**config.mk**
```make
export PLATFORM = ihp-sg13g2
export DESIGN_NAME = fetch_unit
export DESIGN_NICKNAME = d
export VERILOG_FILES = /design/src/rtl/fetch_unit.sv
export SDC_FILE = /design/constraint.sdc
export NUM_CORES = 1
export LEC_CHECK = 0
export BUFFER_PORTS_ARGS = -buffer_cell sg13g2_buf_4
export CAP_MARGIN = 20
export CORE_UTILIZATION = 45
export CTS_BUF_LIST = sg13g2_buf_2 sg13g2_buf_4 sg13g2_buf_8
export CTS_CLUSTER_DIAMETER = 120
export DETAILED_ROUTE_END_ITERATION = 10
export GPL_ROUTABILITY_DRIVEN = 0
export PLACE_DENSITY = 0.82
export SYNTH_ARGS = -nofsm -noshare
export SYNTH_HDL_FRONTEND = slang
export SYNTH_SLANG_ARGS = --single-unit
export TNS_END_PERCENT = 50
```
**constraint.sdc**
```tcl
create_clock -name clk -period 4.35 [get_ports clk]
set_clock_uncertainty 0.15 [all_clocks]
set_input_delay 0.87 -clock clk [delete_from_list [all_inputs] [get_ports clk]]
set_output_delay 0.87 -clock clk [all_outputs]
set_load 0.02 [all_outputs]
```
**src/rtl/fetch_unit.sv**
```systemverilog
// Instruction fetch stage: holds the PC, fetches one word per instruction over req/gnt/rvalid.
// Latency: req at t with gnt at t and rvalid at t+1 gives ir_valid at t+2; ex_ack at e gives imem_req at e+1.
// Backpressure: ir/pc/ir_valid are held until ex_ack; a misaligned next PC parks the block in FAULT until reset.

`ifndef SEL_PC_WIDTH
`define SEL_PC_WIDTH 2
`endif

module fetch_unit #(
   parameter logic [31:0] RESET_PC  = 32'h0000_0000,
   parameter int          CNT_WIDTH = 32
) (
   input  logic                     clk,
   input  logic                     reset,
   output logic                     imem_req,
   output logic [31:0]              imem_addr,
   input  logic                     imem_gnt,
   input  logic                     imem_rvalid,
   input  logic [31:0]              imem_rdata,
   output logic [31:0]              ir,
   output logic [31:0]              pc,
   output logic                     ir_valid,
   input  logic                     ex_ack,
   input  logic [`SEL_PC_WIDTH-1:0] pc_sel,
   input  logic                     br_taken,
   input  logic [31:0]              jump_target,
   input  logic [31:0]              br_target,
   output logic                     fetch_fault,
   output logic [CNT_WIDTH-1:0]     instret
);

   localparam logic [31:0] NOP = 32'h0000_0013;
   localparam logic [`SEL_PC_WIDTH-1:0] SEL_JUMP   = `SEL_PC_WIDTH'(1);
   localparam logic [`SEL_PC_WIDTH-1:0] SEL_BRANCH = `SEL_PC_WIDTH'(2);

   typedef enum logic [1:0] {
      REQ,
      WAIT,
      ISSUE,
      FAULT
   } state_t;

   state_t      state;
   logic [31:0] pc_plus4;
   logic [31:0] next_pc;

   // The request address is the architectural PC; only aligned values are ever loaded into it.
   assign imem_addr = pc;

   // Next-PC selection from the decode/execute results; reserved select falls back to sequential.
   always_comb begin
      pc_plus4 = pc + 32'd4;
      next_pc  = pc_plus4;
      if (pc_sel == SEL_JUMP) begin
         // Bit 0 of a JALR target is always cleared.
         next_pc = jump_target & ~32'd1;
      end else if (pc_sel == SEL_BRANCH) begin
         next_pc = br_taken ? br_target : pc_plus4;
      end
   end

   // Fetch FSM with registered outputs.
   always_ff @(posedge clk) begin
      if (reset) begin
         state       <= REQ;
         pc          <= RESET_PC;
         ir          <= NOP;
         ir_valid    <= 1'b0;
         imem_req    <= 1'b0;
         fetch_fault <= 1'b0;
         instret     <= '0;
      end else begin
         case (state)
            REQ: begin
               // imem_req comes up one cycle after entering REQ from reset;
               // a gnt is only honoured while the request is visible.
               if (imem_req && imem_gnt) begin
                  imem_req <= 1'b0;
                  state    <= WAIT;
               end else begin
                  imem_req <= 1'b1;
               end
            end
            WAIT: begin
               if (imem_rvalid) begin
                  ir       <= imem_rdata;
                  ir_valid <= 1'b1;
                  state    <= ISSUE;
               end
            end
            ISSUE: begin
               if (ex_ack) begin
                  ir_valid <= 1'b0;
                  instret  <= instret + CNT_WIDTH'(1);
                  if (next_pc[1:0] == 2'b00) begin
                     pc       <= next_pc;
                     imem_req <= 1'b1;
                     state    <= REQ;
                  end else begin
                     // pc is left pointing at the instruction that produced the bad target.
                     fetch_fault <= 1'b1;
                     state       <= FAULT;
                  end
               end
            end
            FAULT: begin
               imem_req    <= 1'b0;
               ir_valid    <= 1'b0;
               fetch_fault <= 1'b1;
            end
            default: state <= FAULT;
         endcase
      end
   end

endmodule

```
# After elaboration in Yosys (flattened, before gate mapping)
# Cells that the tools add are included.
# Widths: inputs -> output; s select.
# op_classes
n_eq_ne	10
add_sub_neg	2
mux	18
div_mod_pow	0
bitwise	0
reduce_logical	14
mul	0
magnitude_cmp	0
n_shift	0
# op_table
cell	n
$mux 32	3
$add 32x1->32 const B	1
$add 32x3->32 const B	1
$reduce_and 3->1	4
$ne 2x2->1 const B	5
$reduce_bool 3->1	3
$mux 2	4
$mux 1	7
$eq 2x2->1 const B	3
$pmux 1 s3	2
$pmux 2 s3	1
$eq 2x1->1 const B	2
$logic_not 2->1	2
$reduce_and 2->1	2
$reduce_and 4->1	1
$pmux 1 s2	1
$reduce_bool 2->1	1
$logic_and 1x1->1	1
# word_totals
latch_bits	0
mem_count	0
inputBits	104
output_inout_bits	131
romBits	0
word_cells	51
ramBits	0
register_bits	101

# Longest topological paths before layout
# Gate-level depths: netlist of run 1.
# depth
depth_word	8
ltp_mapped	10
mapped_depth_nobuf	6

# Worst setup path after synthesis of run 1
# No wires, ideal clock.
# synth_path
path_type	in2reg
startpoint	input ex_ack
endpoint	register instret[27]
path_slack_ps	2150
arrival_time_ps	1926
t_required_ps	4076
cell_stages	7
path_buffers	1
setup_ps	124
cell_sequence	nand3b_1 buf_4 nor4_2 and4_1 nand3_1 or3_1 a21oi_2
# synth_via
elab_chain_cells	1
# synth_rtl
element	line	text
start, declared	23	input logic ex_ack,
$reduce_and 2->1 (no line)	-	
end signal, assigned	94	instret <= instret + CNT_WIDTH'(1);
end, declared	29	output logic [CNT_WIDTH-1:0] instret
# Every way passes these cells.
# A chain may end at the register's enable or synchronous reset.

# Worst setup path in the final report of run 1
# layout_path
startpoint	input pc_sel[1]
endpoint	register pc[21] (netlist: imem_addr[21])
# layout_via
elab_chain_cells	5
elab_cells_between_ends	6
cone_classes	2 x eq/ne; 2 x mux; 2 x reduce/logical
# layout_rtl
element	line	text
start, declared	24	input logic [`SEL_PC_WIDTH-1:0] pc_sel,
$eq 2x2->1	57	end else if (pc_sel == SEL_BRANCH) begin
$mux 32	57	
$mux 32 (*)	54	if (pc_sel == SEL_JUMP) begin
$logic_not 2->1	95	if (next_pc[1:0] == 2'b00) begin
$reduce_and 3->1 (no line)	-	
end signal, assigned	96	pc <= next_pc;
end, declared	21	output logic [31:0] pc,
# Mark *: on every way between the ends. The rest lies on a longest branch, timed or not.

==> results of run 1 <==
==> synth_stat cells, drive strengths merged <==
cell and n:
and4 10, xnor2 23, or2 3, inv 27, nor3 12, nand3 28
nand2 97, buf 84, nor2b 3, nor4 5, nand3b 4, a21oi 78
or3 1, a221oi 21, dfrbpq 101, a22oi 2, nor2 57, and3 5
and2 13, o21ai 40, nand2b 6, a21o 12, xor2 28, nand4 16
tiehi 1, mux2 7
==> stage by stage <==
stage                     util, %  hold slack, ns
after floorplan                 -          0.1814
after global placement      63.66          0.1395
after detailed placement    63.66          0.1438
after CTS                   65.73          0.1532
after global routing        65.73          0.1658
final                       65.73          0.1501
==> power by group <==
group	switching (mW)	internal, mW
Sequential	0.0114	1.28
Combinational	0.0868	0.0895
Clock	0.233	0.293
==> final timing paths <==
kind                                       to         start  slack (ns)
worst max-delay path            imem_addr[21]     pc_sel[1]        1.66
worst min-delay path                    ir[7]         ir[7]        0.15
worst max register to register  imem_addr[30]  imem_addr[3]        2.22
worst min register to register          ir[7]         ir[7]        0.15
==> flip-flops by register name, indices dropped and copies added, names as in the netlist <==
signal and cells:
instret 32, fetch_fault 1, imem_addr 32, ir_valid 1, state 2, ir 32, imem_req 1
==> metal layers <==
layer | vias up | wire length [um] | global-route usage (%)
Metal5 | - | 36 | 0
Metal4 | 6 | 565 | 0
Metal3 | 108 | 10810 | 14.57
Metal2 | 2421 | 14020 | 25.12
Metal1 | 2923 | - | -
==> cell type report <==
class,count,share of cell area (%)
Timing Repair Buffer,285,25.58
Clock buffer,17,2.728
Inverter,27,1.000
Multi-Input combinational cell,471,31.63
Clock inverter,11,0.4074
Sequential cell,101,33.67
Tie cell,101,4.988
==> cells by family after synthesis <==
logic type,Yosys count,synth area share (%)
DFF,101,47.58
buffers and inverters,111,7.659
xor gates and xnor gates,51,7.118
and+or+nand+nor,260,21.41
other,1,0.06978
AOI/OAI and AO/OA,153,14.95
muxes,7,1.221
==> placed cells by master, fill, tap and decap left out, drive strengths merged <==
cell / count
xor2: 28
dfrbpq: 101
or3: 1
and2: 13
o21ai: 40
nor3: 12
and4: 10
nand3b: 4
xnor2: 23
a221oi: 21
a21oi: 78
inv: 38
and3: 5
a21o: 12
tiehi: 101
nor2b: 3
buf: 302
nand4: 16
a22oi: 2
nand2: 97
mux2: 7
nor2: 57
or2: 3
nor4: 5
nand2b: 6
nand3: 28
==> worst reg2reg max path, stage by stage (launching register included) <==
cell and delay, ns:
sg13g2_dfrbpq_1 0.29, sg13g2_nand4_1 0.43, sg13g2_nor4_1 0.38, sg13g2_buf_1 0.23, sg13g2_nand4_1 0.18, sg13g2_mux2_1 0.16
sg13g2_a221oi_1 0.15, sg13g2_nor2_1 0.06
==> metrics.yaml, run 1 <==
status:
  result_of_the_run: "complete, but fails checks"
  violations: "max-fanout violations"
clock_network:
  clock-sinks: 101
  worst_setup_hold_path_clk_slew_ns: 0.03
  cts.htree.levels: 4
  root_buffer: "sg13g2_buf_8"
  clk-insertion-delay-late_ns: 0.24
  tritoncts_buffers: 17
  ctsHoldBuffers: 0
  tritoncts: "done"
  cts_buffer_depth: 2
  cts_resized: 0
  post_cts.repair.setup_buffers: 0
cells_and_area:
  area_growth_pct: 41.31
  finished_cell_area_mm2: 0.01470
  share_of_layout_cells_above_drive_strength_1_pct: 24.98
  antenna_cells_inserted: 0
  fillerInstances: 1177
  ff_latch_area_mm2: 0.004948
  instances_no_fill: 1013
  finalNetCount: 1108
  combined_area_of_the_multi_input_logic_cells_mm2: 0.004648
worst_setup_path:
  cp_cell_sequence: "buf_4 -> nand2b_1 -> mux2_1 -> a21oi_1 -> or2_1 -> buf_1 -> buf_1 -> buf_1 -> a21oi_1 -> a221oi_1"
  worst_path_largest_cell_delay_ns: 0.26
  worst_path_most_repeated_cell: "sg13g2_buf_1"
  cp_slowest_cell: "sg13g2_or2_1"
  buffers_plus_inverters_on_the_worst_setup_path: 4
  element_type_at_the_critical_path_end: "flop"
  cp_data_required_time_ns: 4.29
  critPathKind: "primary input to flop"
  arr_time_crit_path_ns: 2.63
  crit_path_max_fanout: 8
  r2r_cells: 7
  cpLargestDelayFamily: "buffers and inverters"
  cp-start-kind: "primary input"
  cp.depth: 10
routing:
  drc: 0
  vias_per_cell: 5.388
  detailedRoute.firstPassIterationCount: 4
  drtIter0Drc: 283
  drt.antenna.violating_nets: 0
  num_vias: 5458
  routed_wire_length_per_instance_um: 25.10
  wl_mm: 25.43
timing:
  timing_max_transition_violations_final: 0
  rsz0062_at_grt: "false"
  slew-limit-headroom_pct: 82.80
  totalNegativeSetupSlack_ns: 0
  fanout_violations: 1
  fmax_ghz: 0.3720
  min_period_ns: 2.688
  final_critical_path_setup_slack_ns: 1.662
  timing.final.crit_share_pct: 61.80
  final-hold-violation-count: 0
  finalSetupViolCount: 0
  timing_worst_slew_pin_value_ns: 0.4313
global_route:
  grt_antenna_before_repair: 0
  wire_length_of_the_first_global_routing_pass_mm: 38.39
  pin_count_of_the_biggest_net_entering_global_routing: 17
  globalRoute.totalOverflow: 0
  grtUsageTotal_pct: 9.646
  grt_pass1_vias: 5539
power_and_ir_drop:
  leakage_nw: 572.5
  ir_drop_uv: 2318
  total_power_mw: 1.991
  power.density_mw_per_mm2: 135.5
place:
  place_worst_setup_slack_ns: 1.451
  detailed_place_hpwl_mm: 21.35
  buffer_ports.inserted: 233
  placed_instances: 985
  place_area_mm2: 0.01424
synthesis:
  synth_warnings: 1
  synth_seq_area_share_pct: 47.58
  cells_after_synthesis: 684
  yosys.area.top_type: "sg13g2_dfrbpq_1"
  synth.top_cell.area_share_pct: 47.58
  yosys-top-cells-area: "sg13g2_dfrbpq_1, sg13g2_nand2_1, sg13g2_a21oi_1"
  yosys.cell_types.count: 31
  syn_area_per_cell_um2: 15.20
  netlist_area_mm2: 0.01040
  ys_seq_elements: 101
floorplanning:
  die_w_um: 187.0
  tap_cells: 0
  io-pin-count: 235
  core_area_mm2: 0.02236
  dieArea_mm2: 0.03498
  initial_core_utilization_pct: 46.51
  die_h_um: 187.0
  row_count: 39
worst_hold_path:
  whs_path_depth: 2
  holdCritPathClass: "flop to flop"
run:
  maxCapViolCount: 0
Note: power is estimated with default switching activity, not from simulation.
==> run 2: changes to the inputs <==
==> constraint.sdc (replaced) <==
create_clock -name clk -period 2.7 [get_ports clk]
set_clock_uncertainty 0.15 [all_clocks]
set_input_delay 0.54 -clock clk [delete_from_list [all_inputs] [get_ports clk]]
set_output_delay 0.54 -clock clk [all_outputs]
set_load 0.02 [all_outputs]
==> metrics.yaml, run 2 (synthesis results as in run 1) <==
worst_setup_path:
  crit_path_max_fanout: 7
  critPathLaunch: "pc_sel[0]"
  cp-start-kind: "primary input"
  worst_r2r_setup_slack_ns: 0.74
  critPathKind: "primary input to flop"
  element_type_at_the_critical_path_end: "flop"
  worst_path_most_repeated_cell: "sg13g2_buf_1"
  worstReg2RegEnd: "imem_addr[24]"
  cp_data_required_time_ns: 2.63
  worst_path_largest_cell_delay_ns: 0.24
  worst_setup_path_endpoint: "imem_addr[23]"
  r2r_cells: 7
  cp_slowest_cell: "sg13g2_or2_1"
  r2r_start: "imem_addr[3]"
  cp_cell_sequence: "buf_4 -> nand3b_1 -> buf_1 -> nor3_1 -> a21oi_1 -> or2_1 -> buf_1 -> buf_1 -> a21oi_1 -> a221oi_1"
  arr_time_crit_path_ns: 1.98
power_and_ir_drop:
  leakage_nw: 574.0
  power.density_mw_per_mm2: 217.6
  share_comb_of_total_power_pct: 8.9
  clockPowerShare_pct: 26.4
  p_sw_share_pct: 16.61
  ir_drop_uv: 4755
  sequential_cell_fraction_of_total_power_pct: 64.7
  p_switching_mw: 0.5327
  internal_power_mw: 2.675
global_route:
  grt_antenna_before_repair: 0
  grtUsageTotal_pct: 9.609
  globalRoute.totalOverflow: 0
  grt_pass1_vias: 5596
  pin_count_of_the_biggest_net_entering_global_routing: 17
  wire_length_of_the_first_global_routing_pass_mm: 38.43
clock_network:
  post_cts.repair.setup_buffers: 0
  clock-sinks: 101
  tritoncts_buffers: 17
  clk-insertion-delay-late_ns: 0.23
  ctsHoldBuffers: 0
  worst_setup_hold_path_clk_slew_ns: 0.03
  root_buffer: "sg13g2_buf_8"
  cts_resized: 0
  cts_buffer_depth: 2
  tritoncts: "done"
  cts.htree.levels: 4
timing:
  final-hold-violation-count: 0
  totalNegativeSetupSlack_ns: 0
  fanout_violations: 1
  finalSetupViolCount: 0
  rsz0062_at_grt: "false"
  timing.final.crit_share_pct: 75.82
  min_period_ns: 2.047
  timing_worst_slew_pin_value_ns: 0.4323
  slew-limit-headroom_pct: 82.76
  timing_max_transition_violations_final: 0
  fmax_ghz: 0.4885
cells_and_area:
  finalNetCount: 1114
  share_of_layout_cells_above_drive_strength_1_pct: 25.02
  antenna_cells_inserted: 0
  mostFrequentLayoutCell: "sg13g2_buf_4"
  final_cell_mix: "sg13g2_buf_4, sg13g2_dfrbpq_1, sg13g2_tiehi"
  fillerInstances: 1151
  finalCoreUtilization_pct: 65.94
  area_growth_pct: 41.77
routing:
  routed_wire_length_per_instance_um: 24.94
  num_vias: 5423
  drtIter0Drc: 207
  wl_mm: 25.41
  drt.antenna.violating_nets: 0
  drc: 0
  vias_per_cell: 5.322
  detailedRoute.firstPassIterationCount: 4
status:
  violations: "max-fanout violations"
  result_of_the_run: "complete, but fails checks"
run:
  maxCapViolCount: 0
floorplanning:
  die_h_um: 187.0
  dieArea_mm2: 0.03498
  core_area_mm2: 0.02236
  row_count: 39
  tap_cells: 0
  io-pin-count: 235
  initial_core_utilization_pct: 46.51
  die_w_um: 187.0
worst_hold_path:
  holdCritPathClass: "flop to flop"
place:
  buffer_ports.inserted: 233
  detailed_place_hpwl_mm: 21.24
run 2: changes by cell type in the layout (fill, tap and decap cells not counted), sizes merged:
cell | previous run | this run
buf | 302 | 308
run 2: worst min path at each step:
stage,slack [ns],endpoint,from,cells after the start
after detailed placement,0.14,ir[16],ir[16],2
after floorplan,0.18,imem_req,imem_req,2
after CTS,0.15,ir[16],ir[16],2
final,0.15,ir[16],ir[16],2
after global placement,0.14,ir[30],ir[30],2
after global routing,0.16,ir[21],ir[21],2
run 2: critical path, delay by kind of cell:
kind,cells,cell delay [ns]
AND/OR/NAND/NOR,3,0.43
AO/OA/AOI/OAI,3,0.43
buffers and inverters,4,0.57
run 2: layer usage:
metal   wire length [um]  up-vias  global-route usage (%)  share of wire [%]
Metal1                 -     2929                       -                  -
Metal2             13720     2373                   24.44                 54
Metal3             10880      121                   14.70                 43
Metal4               819        0                  0.3465                3.2
Metal5                 0        -                       0                  0
run 2: power by group through the flow:
| stage | sequential [mW] | clock (mW) | combinational, mW |
|---|---|---|---|
| after floorplan | 2.11 | 0 | 0.117 |
| after global placement | 2.10 | 0 | 0.280 |
| after detailed placement | 2.10 | 0 | 0.283 |
| after CTS | 2.08 | 0.867 | 0.285 |
| after global routing | 2.08 | 0.921 | 0.313 |
| final | 2.08 | 0.846 | 0.285 |
run 2: metrics by stage:
step / power (mW) / hold WS (ns) / std cells / cell area (um2) / setup slack [ns]
6_report: 3.208 / 0.1490 / 1019 / 14740 / 0.6530
5_1_grt: 3.311 / 0.1649 / 1019 / 14740 / 0.5268
4_1_cts: 3.228 / 0.1531 / 1019 / 14740 / 0.6684
3_5_place_dp: 2.380 / 0.1442 / 991 / 14280 / 0.4179
3_3_place_gp: 2.376 / 0.1385 / 991 / 14280 / 0.4686
2_1_floorplan: 2.223 / 0.1814 / 784 / 11130 / 0.8300
run 2: cell type report:
cell class | count | area (um2) | share of cell area [%]
Clock buffer | 17 | 401.0 | 2.720
Clock inverter | 11 | 59.88 | 0.4061
Inverter | 27 | 147.0 | 0.9968
Multi-Input combinational cell | 471 | 4648 | 31.53
Sequential cell | 101 | 4948 | 33.56
Tie cell | 101 | 733.0 | 4.972
Timing Repair Buffer | 291 | 3807 | 25.82
